==> src/rtl/pam_symbol_scheduler.sv <==
// PAM symbol scheduler: host FIFO -> framed symbol stream (preamble, data, guard), each symbol held SYM_LEN clocks.
// Optional macro PAM_GRAY_EN: Gray-map DATA-state symbols before they reach data_out.
module pam_symbol_scheduler #(
  parameter int SYM_LEN      = 1000,
  parameter int CNT_W        = 10,
  parameter int PREAMBLE_LEN = 4,
  parameter int GUARD_LEN    = 2,
  parameter int FIFO_AW      = 3
) (
  input  logic               clk,
  input  logic               rst,
  input  logic               in_valid,
  input  logic [1:0]         in_data,
  output logic               in_ready,
  input  logic               frame_start,
  input  logic [7:0]         frame_len,
  output logic [1:0]         data_out,
  output logic               sym_strobe,
  output logic               tx_active,
  output logic [1:0]         state_out,
  output logic [FIFO_AW:0]   fifo_level,
  output logic               underrun
);

  typedef enum logic [1:0] {
    S_IDLE     = 2'd0,
    S_PREAMBLE = 2'd1,
    S_DATA     = 2'd2,
    S_GUARD    = 2'd3
  } state_t;

  localparam int                 DEPTH      = 1 << FIFO_AW;
  localparam logic [CNT_W-1:0]   CNT_LAST   = CNT_W'(SYM_LEN - 1);
  localparam logic [CNT_W-1:0]   CNT_ONE    = CNT_W'(1);
  localparam logic [7:0]         PRE_LAST   = 8'(PREAMBLE_LEN - 1);
  localparam logic [7:0]         GRD_LAST   = 8'(GUARD_LEN - 1);
  localparam logic [FIFO_AW:0]   LEVEL_FULL = (FIFO_AW + 1)'(DEPTH);
  localparam logic [FIFO_AW:0]   LEVEL_ONE  = (FIFO_AW + 1)'(1);
  localparam logic [FIFO_AW-1:0] PTR_ONE    = FIFO_AW'(1);

  state_t             state, state_next;
  logic [CNT_W-1:0]   sym_cnt, cnt_next;
  logic [7:0]         sym_idx, idx_next;
  logic [7:0]         len_q, len_next;
  logic [1:0]         data_q, data_next;
  logic               tx_active_q, underrun_q, underrun_next, in_ready_q;
  logic [FIFO_AW:0]   level, level_next;
  logic [FIFO_AW-1:0] wr_ptr, rd_ptr;
  logic [1:0]         mem [DEPTH];
  logic               boundary, push, pop, pop_req;

  function automatic logic [1:0] map_sym(input logic [1:0] s);
`ifdef PAM_GRAY_EN
    return {s[1], s[1] ^ s[0]};
`else
    return s;
`endif
  endfunction

  // Handshake: a symbol transfers on any clock where in_valid && in_ready; in_ready drops only when the FIFO is full.
  assign push     = in_valid && in_ready_q;
  assign boundary = (state != S_IDLE) && (sym_cnt == CNT_LAST);
  assign pop      = pop_req && (level != '0);

  always_comb begin
    state_next    = state;
    cnt_next      = sym_cnt;
    idx_next      = sym_idx;
    len_next      = len_q;
    data_next     = data_q;
    underrun_next = 1'b0;
    pop_req       = 1'b0;
    if (state != S_IDLE) cnt_next = boundary ? '0 : sym_cnt + CNT_ONE;
    case (state)
      S_IDLE: begin
        data_next = 2'b00;
        cnt_next  = '0;
        if (frame_start && (frame_len != 8'd0)) begin
          state_next = S_PREAMBLE;
          len_next   = frame_len;
          idx_next   = 8'd0;
          data_next  = 2'b00;
        end
      end
      S_PREAMBLE: begin
        if (boundary) begin
          if (sym_idx == PRE_LAST) begin
            state_next = S_DATA;
            idx_next   = 8'd0;
            pop_req    = 1'b1;
          end else begin
            idx_next  = sym_idx + 8'd1;
            // next index is odd exactly when the current one is even
            data_next = sym_idx[0] ? 2'b00 : 2'b11;
          end
        end
      end
      S_DATA: begin
        if (boundary) begin
          if (sym_idx == len_q - 8'd1) begin
            state_next = S_GUARD;
            idx_next   = 8'd0;
            data_next  = 2'b00;
          end else begin
            idx_next = sym_idx + 8'd1;
            pop_req  = 1'b1;
          end
        end
      end
      S_GUARD: begin
        if (boundary) begin
          data_next = 2'b00;
          if (sym_idx == GRD_LAST) begin
            state_next = S_IDLE;
            idx_next   = 8'd0;
            cnt_next   = '0;
          end else begin
            idx_next = sym_idx + 8'd1;
          end
        end
      end
      default: state_next = S_IDLE;
    endcase
    // An empty FIFO at a data slot still consumes the slot, filled with idle.
    if (pop_req) begin
      if (level != '0) begin
        data_next = map_sym(mem[rd_ptr]);
      end else begin
        data_next     = 2'b00;
        underrun_next = 1'b1;
      end
    end
  end

  always_comb begin
    level_next = level;
    if (push && !pop)      level_next = level + LEVEL_ONE;
    else if (!push && pop) level_next = level - LEVEL_ONE;
  end

  always_ff @(posedge clk or posedge rst) begin
    if (rst) begin
      state       <= S_IDLE;
      sym_cnt     <= '0;
      sym_idx     <= 8'd0;
      len_q       <= 8'd0;
      data_q      <= 2'b00;
      tx_active_q <= 1'b0;
      underrun_q  <= 1'b0;
      in_ready_q  <= 1'b1;
      level       <= '0;
      wr_ptr      <= '0;
      rd_ptr      <= '0;
    end else begin
      state       <= state_next;
      sym_cnt     <= cnt_next;
      sym_idx     <= idx_next;
      len_q       <= len_next;
      data_q      <= data_next;
      tx_active_q <= (state_next != S_IDLE);
      underrun_q  <= underrun_next;
      in_ready_q  <= (level_next != LEVEL_FULL);
      level       <= level_next;
      if (push) wr_ptr <= wr_ptr + PTR_ONE;
      if (pop)  rd_ptr <= rd_ptr + PTR_ONE;
    end
  end

  // Storage needs no reset: the pointers and level define what is valid.
  always_ff @(posedge clk) begin
    if (push) mem[wr_ptr] <= in_data;
  end

  assign in_ready   = in_ready_q;
  assign data_out   = data_q;
  assign sym_strobe = boundary;
  assign tx_active  = tx_active_q;
  assign state_out  = state;
  assign fifo_level = level;
  assign underrun   = underrun_q;

endmodule

==> config.mk <==
export PLATFORM = ihp-sg13g2
export DESIGN_NAME = pam_symbol_scheduler
export DESIGN_NICKNAME = d
export VERILOG_FILES = /design/src/rtl/pam_symbol_scheduler.sv
export SDC_FILE = /design/constraint.sdc
export NUM_CORES = 1
export LEC_CHECK = 0
export ABC_AREA = 1
export CORE_ASPECT_RATIO = 2
export CORE_MARGIN = 25
export CORE_UTILIZATION = 47
export DETAILED_ROUTE_END_ITERATION = 10
export DONT_BUFFER_PORTS = 1
export PLACE_DENSITY_LB_ADDON = 0.25
export SLEW_MARGIN = 20
export SYNTH_ARGS = -nofsm -noshare
export SYNTH_HDL_FRONTEND = slang
export SYNTH_SLANG_ARGS = --single-unit
==> constraint.sdc <==
create_clock -name clk -period 1.94 [get_ports clk]
set_clock_uncertainty 0.2 [all_clocks]
set_input_delay 0.097 -clock clk [delete_from_list [all_inputs] [get_ports clk]]
set_output_delay 0.097 -clock clk [all_outputs]
set_load 0.01 [all_outputs]
==> qor.csv, run 1 <==
metric,value,unit
origin of the worst setup path,len_q[1]$_DFFE_PP0P_,
"Reg clk slew, reported paths",30,ps
PwrDens,615,nW/um^2
cell count after synthesis,373,
Core Area,11500,sq um
TritonRoute pass-1 iters,4,
Max Cap Viol,0,
Filler Cell Count,601,
drt wl/cell,23.4,um
DP Cell Count,402,
clk sink count,59,
FF+latch area,2900,sq um
first-pass GRT wire length,16100,um
final hold vios,0,
"flops & latches, synth",59,
Worst Max-Slew Pin Slew,283,ps
GP Congestion,0.474,
worst min path class,in -> reg,
max-fanout violation count,1,
top-area cell type share of the netlist area,0.522,
Starting Density,0.483,
crit start category,flop,
final WL,10400,um
RSZ-0062 raised after global routing,yes,
crit-path max FO,7,
"Setup violations, final",0,
worst reg2reg startpoint,len_q[1]$_DFFE_PP0P_,
"Seq/Total Area, Yosys",0.522,
hold wc startpoint,frame_start,
share of layout cells above drive strength 1,0.111,
"commonest non-fill, non-tap cells in the layout","71 x nand2_1, 57 x inv_1, 55 x dfrbpq_1, 32 x o21ai_1, 30 x nor2_1",
Layout Cells excl Fill,443,
area grow syn2layout,22.8,%
post-layout min period,1840,ps
crit end category,flop,
Placement Setup Slack,41.1,ps
Final ANT Viol Nets,0,
total power,0.00418,W
Num CTS Buffers,17,
Via density,6.05,
failing checks,max-fanout violations,
synth top area cells,"dfrbpq_1 52%, nand2_1 10%, o21ai_1 5.2%, inv_1 5.2%, nor2_1 4.2%",
HPWL after DPL,8050,um
number of top-level pins,26,
H-Tree Depth,4,
Required @ worst endpoint,1910,ps
chip width,127,um
Worst EP arrival,1810,ps
die height,203,um
ys flop type,dfrbpq_1,
DRC Markers,0,
outcome,finished with violations,
Overflow after GRT,0,
area taken by multi-input logic gates,2310,sq um
crit share post-route,0.949,
routed vias,2679,
initial antenna violation count,0,
cell leakage power,337,nW
Fin Setup TNS,0,ps
TAP cells,0,
"commonest non-fill, non-tap cell in the layout",nand2_1,
syn_area_per_cell,14.8,sq um
relative slew slack,0.887,
CP Class,reg -> reg,
post-layout util,0.593,
vias in the first global route,2519,
fin worst setup slack,98.3,ps
cell taking the most area after synthesis,dfrbpq_1,
"Distinct cells, synth",28,
Clock Path Buffers,2,
initial DRC count,155,
root buffer cell,buf_8,
Mapped Area,5530,sq um
largest net degree at the start of global routing,17,
Rows,40,
Die Footprint,25800,sq um
antenna cell count,0,
IO Port Bufs,0,
Synthesis Warnings,1,
CTS tree,built,
Max IR drop VDD,11.5,mV
Pins Over Slew Limit,0,
latest clock arrival within the worst-skew pair,290,ps
GR Util All Layers,0.0590,
fmax,543,MHz
Final Net Count,454,
[cell families (layout without fill, tap and decap cells)]
kind of cell / Yosys count / count (layout) / synth area share
and+or+nand+nor: 185 / 185 / 0.280
buffers and inverters: 60 / 115 / 0.0630
DFF: 59 / 59 / 0.522
AOI/OAI and AO/OA: 52 / 52 / 0.0905
xor gates and xnor gates: 14 / 14 / 0.0367
muxes: 2 / 2 / 0.00656
other: 1 / 16 / 0.00131
[worst paths after layout]
kind,endpoint,slack (ps),cells past startpoint
setup / recovery,in_ready$_DFF_PP1_,100,16
hold / removal,len_q[6]$_DFFE_PP0P_,40,4
setup reg to reg,in_ready$_DFF_PP1_,100,16
hold reg to reg,sym_cnt[0]$_DFF_PP0_,90,1
max in group asynchronous,state_out[1]$_DFF_PP0_,740,4
min in group asynchronous,sym_idx[0]$_DFFE_PP0P_,270,2
[routing by layer]
metal,track usage,part of all wire,routed length [um]
Metal5,0,0.0024,25
Metal2,0.173,0.60,6240
Metal4,0.00392,0.079,819
Metal3,0.0705,0.32,3270
[critical path, cell delays in order, from the launching register on]
cell,delay [ps]
dfrbpq_2,190
nor2_2,70
nand3_1,140
buf_1,110
nand2_1,40
nand2b_1,70
nand2_2,40
nor2_2,40
nand2_1,40
nor2_2,40
nand3_1,50
nand3_1,260
nor2b_2,120
nand2_1,70
nand2_1,40
xnor2_1,100
nor2b_1,110
[synthesized netlist by cell type, drive strengths merged, types with 2 or more instances]
cell type	instances
nor2	36
nor2b	8
a21oi	15
xnor2	14
nand3	23
nand4	10
o21ai	32
nand3b	2
buf	4
mux2	2
nand2b	3
a221oi	4
inv	56
dfrbpq	59
nor3	19
nand2	82
[final cells by class]
class	instances	area share
clock inverter	5	0.00400
inverter	56	0.0459
sequential	59	0.426
clock buffer	17	0.110
multi-input combinational	253	0.340
timing repair buffer	37	0.0561
tie	16	0.0171
[registers in the layout, indices dropped and copies added, names as in the netlist]
signal	count
data_out	2
in_ready	1
wr_ptr	3
underrun	1
state_out	2
sym_cnt	10
mem	16
len_q	8
sym_idx	8
rd_ptr	3
fifo_level	4
tx_active	1
[report_power, final]
part	internal (W)	switching, W
sequential	0.00195	0.000120
combinational	0.000176	0.000248
clock	0.00124	0.000447
total	0.00337	0.000815
[through the flow]
step           instance area, sq um  hold WS, ps
6_report                       6800         38.8
5_1_grt                        6800         89.4
4_1_cts                        6710         40.1
3_5_place_dp                   5740         3.60
3_3_place_gp                   5740         2.15
2_1_floorplan                  5640        -3.61
[repair_timing]
action,4_1_cts,5_1_grt
hold buffers,12,0
setup endpoints to repair,0,10
setup buffers,0,7
resized for setup,0,14
hold endpoints to repair,28,0
(Power assumes the default switching activity.)
==> inputs of run 2 (changes only) <==
CTS_BUF_LIST = sg13g2_buf_16   (was not set)
GPL_TIMING_DRIVEN = 0   (was not set)
SLEW_MARGIN = not set   (was 20)
==> run 2 against run 1 <==
  * The run still ends with max-fanout violations unresolved
  * Setup slack worse by 56 ps
  * Combinational power hardly changed
  * Critical path depth is 4 higher
  * Count of clock-buffer cells in the layout stayed put
  * Fmax is 3.0% lower
  * Die area stayed put
  * Critical path type unchanged
  * Largest cell class unchanged
==> qor.csv, run 2 (synthesis gave the netlist of run 1 again) <==
metric,value,unit,change
RSZ-0062 raised after global routing,yes,,unchanged
outcome,finished with violations,,unchanged
WP depth,20,,was 16
FF-to-FF path depth,20,,was 16
"commonest non-fill, non-tap cell in the layout",nand2_1,,unchanged
worst reg2reg startpoint,len_q[1]$_DFFE_PP0P_,,unchanged
first-pass GRT wire length,15700,um,was 16100 um
GR Util All Layers,0.0569,,was 0.0590
Top Registers,"mem (16), sym_cnt (10)",,unchanged
vias in the first global route,2503,,was 2519
Min Hold Slack,87.1,ps,was 38.8 ps
initial antenna violation count,0,,unchanged
area grow syn2layout,26.0,%,was 22.8%
crit end category,flop,,unchanged
PwrDens,604,nW/um^2,was 615 nW/um^2
Starting Density,0.483,,unchanged
"commonest non-fill, non-tap cells in the layout","69 x nand2_1, 54 x inv_1, 54 x dfrbpq_1, 33 x buf_1, 32 x o21ai_1",,"was 71 x nand2_1, 57 x inv_1, 55 x dfrbpq_1, 32 x o21ai_1, 30 x nor2_1"
number of flip-flops in the largest register,16,,unchanged
Worst EP arrival,1800,ps,was 1810 ps
worst min path class,reg -> reg,,was in -> reg
fmax,527,MHz,was 543 MHz
largest net degree at the start of global routing,17,,unchanged
CP max stage cell,dfrbpq_2,,was nand3_1
crit-path max cell delay,200,ps,was 260 ps
root buffer cell,buf_16,,was buf_8
FF+latch area,2900,sq um,about the same
Worst Max-Slew Pin Slew,294,ps,was 283 ps
Clock Path Buffers,2,,unchanged
CP cell instances,nor2_2 > nand3_1 > buf_1 > buf_1 > nand2_1 > nand2b_1 > nand2_1 > nor2_1 > nand2_1 > nor2_2 > nand3_1 > nand3_1 > buf_4 > buf_16 > nor2b_2 > nand2_2 > nand2_2 > xnor2_1 > buf_1 > inv_1,,was nor2_2 > nand3_1 > buf_1 > nand2_1 > nand2b_1 > nand2_2 > nor2_2 > nand2_1 > nor2_2 > nand3_1 > nand3_1 > nor2b_2 > nand2_1 > nand2_1 > xnor2_1 > nor2b_1
crit share post-route,0.978,,was 0.949
clk sink count,59,,unchanged
"Setup violations, final",0,,unchanged
Die Footprint,25800,sq um,unchanged
failing checks,max-fanout violations,,unchanged
CTS tree,built,,unchanged
GP Congestion,0.475,,was 0.474
area taken by multi-input logic gates,2330,sq um,was 2310 sq um
Filler Cell Count,603,,was 601
Core Area,11500,sq um,unchanged
CP bufs+invs,6,,was 1
TAP cells,0,,unchanged
max-fanout violation count,1,,unchanged
latest clock arrival within the worst-skew pair,220,ps,was 290 ps
crit start category,flop,,unchanged
initial DRC count,176,,was 155
origin of the worst setup path,len_q[1]$_DFFE_PP0P_,,unchanged
Pins Over Slew Limit,0,,unchanged
CP Class,reg -> reg,,unchanged
final WL,10400,um,about the same
Largest Register,mem,,unchanged
routed vias,2725,,was 2679
cell leakage power,327,nW,was 337 nW
hold wc startpoint,sym_cnt[4]$_DFF_PP0_,,was frame_start
chip width,127,um,unchanged
Rows,40,,unchanged
Required @ worst endpoint,1850,ps,was 1910 ps
relative slew slack,0.883,,was 0.887
H-Tree Depth,4,,unchanged
post-layout util,0.608,,was 0.593
drt wl/cell,23.0,um,was 23.4 um
HPWL after DPL,7490,um,was 8050 um
critical path's top delay family,simple AND/OR/NAND/NOR gates,,unchanged
"Reg clk slew, reported paths",20,ps,was 30 ps
Num CTS Buffers,17,,unchanged
Max IR drop VDD,4.68,mV,was 11.5 mV
antenna cell count,0,,unchanged
TritonRoute pass-1 iters,4,,unchanged
crit-path max FO,8,,was 7
die height,203,um,unchanged
IO Port Bufs,0,,unchanged
Final Net Count,466,,was 454
total power,0.00421,W,was 0.00418 W
share of layout cells above drive strength 1,0.127,,was 0.111
Max Cap Viol,0,,unchanged
DRC Markers,0,,unchanged
hold depth,2,,was 4
number of top-level pins,26,,unchanged
Via density,5.99,,was 6.05
Overflow after GRT,0,,unchanged
DP Cell Count,398,,was 402
final hold vios,0,,unchanged
post-layout min period,1900,ps,was 1840 ps
Layout Cells excl Fill,455,,was 443
Final ANT Viol Nets,0,,unchanged
[run 2: worst register-to-register path, delay by kind of cell, from the launching register on]
family,cells,stage delay (ps)
and+or+nand+nor,13,820
buffers and inverters,6,480
DFF,1,200
xor gates and xnor gates,1,90
[run 2: timing repair]
| item | in CTS | in global routing |
|---|---|---|
| gates resized for setup | 2 | 22 |
| hold buffers | 12 | 0 |
| endpoints found under the setup margin | 5 | 8 |
| pin swaps | 4 | 15 |
| setup buffers | 5 | 18 |
| endpoints found under the hold margin | 27 | 0 |
[run 2: report_power, final]
part           switching, W  internal (W)
Clock              0.000448       0.00127
Combinational      0.000241      0.000183
Sequential         0.000120       0.00195
Total              0.000809       0.00340
[run 2: worst paths after layout]
path	endpoint	slack (ps)
worst min-delay path	sym_cnt[4]$_DFF_PP0_	90
min in group asynchronous	underrun$_DFF_PP0_	350
max in group asynchronous	wr_ptr[0]$_DFFE_PP0P_	620
worst max register to register	fifo_level[2]$_DFF_PP0_	40
worst min register to register	sym_cnt[4]$_DFF_PP0_	90
worst max-delay path	fifo_level[2]$_DFF_PP0_	40
[run 2: layout make-up]
| type | count | share of cell area |
|---|---|---|
| plain buffers | 4 | 0.00546 |
| clock buffers | 17 | 0.111 |
| clock inverters | 5 | 0.00390 |
| inverters | 56 | 0.0455 |
| multi-input cells | 253 | 0.334 |
| flip-flops and latches | 59 | 0.416 |
| tie cells | 16 | 0.0166 |
| repair buffers | 45 | 0.0682 |
[run 2: metal layers]
layer / track usage / vias up / routed length, um
Metal1: - / 1407 / -
Metal2: 0.160 / 1199 / 6250
Metal3: 0.0717 / 119 / 3410
Metal4: 0.00606 / 0 / 787
Metal5: 0 / - / 0
[run 2: through the flow]
step | setup slack [ps] | TNS [ps] | cell area (sq um)
2_1_floorplan | 281 | 0 | 5640
5_1_grt | -97.9 | -225 | 6970
6_report | 42.1 | 0 | 6970
3_5_place_dp | -152 | -310 | 5720
4_1_cts | 0.544 | 0 | 6750
3_3_place_gp | -10.4 | -10.4 | 5640
==> inputs of run 3 (changes only) <==
CORE_ASPECT_RATIO = 1.5   (was 2)
CTS_CLUSTER_DIAMETER = 50   (was not set)
==> run 3 against run 2 <==
  * The run still ends with max-fanout violations unresolved
  * First-iteration DRC count shrank 23%
  * Sequential share of layout area up 0.31 points
  * Global-route usage shrank 0.13 points
  * Sequential power hardly changed
  * Worst hold slack lost 12 ps
  * Wire length fell by 6.4%
  * Setup slack gained 22 ps
  * Critical path depth shrank 3
  * Power increased by 0.37%
  * Fmax rose by 1.2%
  * Register-to-register slack gained 20 ps
  * Non-clock buffer count shrank 8
  * Critical path type unchanged
==> qor.csv, run 3 (synthesis gave the netlist of run 1 again) <==
metric,value,unit,change
IO Port Bufs,0,,unchanged
RSZ-0062 raised after global routing,yes,,unchanged
drt wl/cell,21.9,um,was 23.0 um
origin of the worst setup path,len_q[1]$_DFFE_PP0P_,,unchanged
largest net degree at the start of global routing,17,,unchanged
max-fanout violation count,1,,unchanged
chip width,139,um,was 127 um
clk sink count,59,,unchanged
Max Cap Viol,0,,unchanged
Starting Density,0.490,,was 0.483
Final ANT Viol Nets,0,,unchanged
Worst EP arrival,1760,ps,was 1800 ps
post-layout min period,1880,ps,was 1900 ps
latest clock arrival within the worst-skew pair,210,ps,was 220 ps
hold wc startpoint,sym_cnt[0]$_DFF_PP0_,,was sym_cnt[4]$_DFF_PP0_
"Setup violations, final",0,,unchanged
share of layout cells above drive strength 1,0.132,,was 0.127
number of top-level pins,26,,unchanged
outcome,finished with violations,,unchanged
failing checks,max-fanout violations,,unchanged
first-pass GRT wire length,15500,um,was 15700 um
Num CTS Buffers,17,,unchanged
initial antenna violation count,0,,unchanged
root buffer cell,buf_16,,unchanged
die height,183,um,was 203 um
Max IR drop VDD,4.78,mV,was 4.68 mV
post-layout util,0.612,,was 0.608
TAP cells,0,,unchanged
routed vias,2595,,was 2725
number of flip-flops in the largest register,16,,unchanged
Worst Max-Slew Pin Slew,306,ps,was 294 ps
Fin Setup TNS,0,ps,unchanged
final hold vios,0,,unchanged
cell leakage power,322,nW,was 327 nW
Area after DPL,5710,sq um,was 5720 sq um
DRC Markers,0,,unchanged
Top Registers,"mem (16), sym_cnt (10)",,unchanged
final WL,9780,um,was 10400 um
Pins Over Slew Limit,0,,unchanged
CP Class,reg -> reg,,unchanged
antenna cell count,0,,unchanged
"commonest non-fill, non-tap cells in the layout","65 x nand2_1, 57 x dfrbpq_1, 55 x inv_1, 32 x o21ai_1, 30 x nor2_1",,"was 69 x nand2_1, 54 x inv_1, 54 x dfrbpq_1, 33 x buf_1, 32 x o21ai_1"
Overflow after GRT,0,,unchanged
Core Area,11300,sq um,was 11500 sq um
GR Util All Layers,0.0556,,was 0.0569
crit end category,flop,,unchanged
Required @ worst endpoint,1830,ps,was 1850 ps
crit share post-route,0.967,,was 0.978
CTS tree,built,,unchanged
Rows,34,,was 40
Final Net Count,458,,was 466
TritonRoute pass-1 iters,4,,unchanged
Min Hold Slack,75.2,ps,was 87.1 ps
"Reg clk slew, reported paths",20,ps,about the same
crit-path max FO,8,,unchanged
vias in the first global route,2499,,was 2503
crit start category,flop,,unchanged
HPWL after DPL,6960,um,was 7490 um
design area,6910,sq um,was 6970 sq um
relative slew slack,0.878,,was 0.883
Clock Path Buffers,2,,unchanged
worst min path class,reg -> reg,,unchanged
area grow syn2layout,24.9,%,was 26.0%
Largest Register,mem,,unchanged
"commonest non-fill, non-tap cell in the layout",nand2_1,,unchanged
initial DRC count,135,,was 176
H-Tree Depth,4,,unchanged
PwrDens,612,nW/um^2,was 604 nW/um^2
GP Congestion,0.490,,was 0.475
Die Footprint,25300,sq um,was 25800 sq um
fmax,533,MHz,was 527 MHz
Via density,5.81,,was 5.99
worst reg2reg startpoint,len_q[1]$_DFFE_PP0P_,,unchanged
## run 3: cell types whose count changed in the layout (fill, tap and decap cells not counted), moves of 3 or more
cell | previous run | this run
buf_1 | 33 | 25
dfrbpq_1 | 54 | 57
dfrbpq_2 | 5 | 2
nand2_1 | 69 | 65
nand2_2 | 13 | 17
## run 3: power breakdown
part / internal (W) / total [W] / switching, W
registers: 0.00195 / 0.00207 / 0.000118
clock network: 0.00127 / 0.00173 / 0.000458
logic: 0.000194 / 0.000432 / 0.000238
## run 3: what timing repair did
item / in CTS / in global routing
endpoints found under the hold margin: 26 / 0
hold buffers: 12 / 0
resized for setup: 4 / 19
setup buffers: 4 / 12
pin swaps: 3 / 11
endpoints found under the setup margin: 6 / 6
## run 3: area by class of cell
cell class,instances,area (sq um)
clock buffer,17,771
tie,16,116
clock inverter,5,27.2
fill,580,4380
timing repair buffer,37,401
multi-input combinational,253,2350
inverter,56,316
sequential,59,2890
buffer,4,38.1
## run 3: metrics by stage
step / power, W / worst slack, ps / cells
floorplan: 0.00236 / 281 / 388
global placement: 0.00245 / -12.8 / 388
detailed placement: 0.00246 / -151 / 397
CTS: 0.00422 / 24.4 / 435
global route: 0.00439 / -81.3 / 447
finish: 0.00423 / 64.5 / 447
## run 3: metal layers
metal	wire length [um]	up-vias	GRT usage
Metal2	6040	1149	0.167
Metal4	403	0	0
Metal3	3330	55	0.0673
Metal1	-	1391	-
Metal5	0	-	0
## run 3: worst paths after layout
| kind | end | slack [ps] | depth (start not counted) |
|---|---|---|---|
| min in group asynchronous | tx_active$_DFF_PP0_ | 280 | 2 |
| max reg2reg | in_ready$_DFF_PP1_ | 60 | 17 |
| max in group asynchronous | fifo_level[2]$_DFF_PP0_ | 440 | 5 |
| min | sym_cnt[0]$_DFF_PP0_ | 80 | 1 |
| max | in_ready$_DFF_PP1_ | 60 | 17 |
| min reg2reg | sym_cnt[0]$_DFF_PP0_ | 80 | 1 |
## run 3: critical path, cell delays in order, from the launching register on
cell	delay, ps
dfrbpq_2	200
nor2_2	80
nand3_1	110
buf_4	110
nor2_2	70
nand2_2	60
nand2_1	50
xnor2_1	100
nor2_2	60
nand3_1	60
nand3_1	80
buf_4	100
buf_8	80
nor2b_2	70
nand2_1	80
nand2_2	40
xnor2_1	90
nor2b_1	110
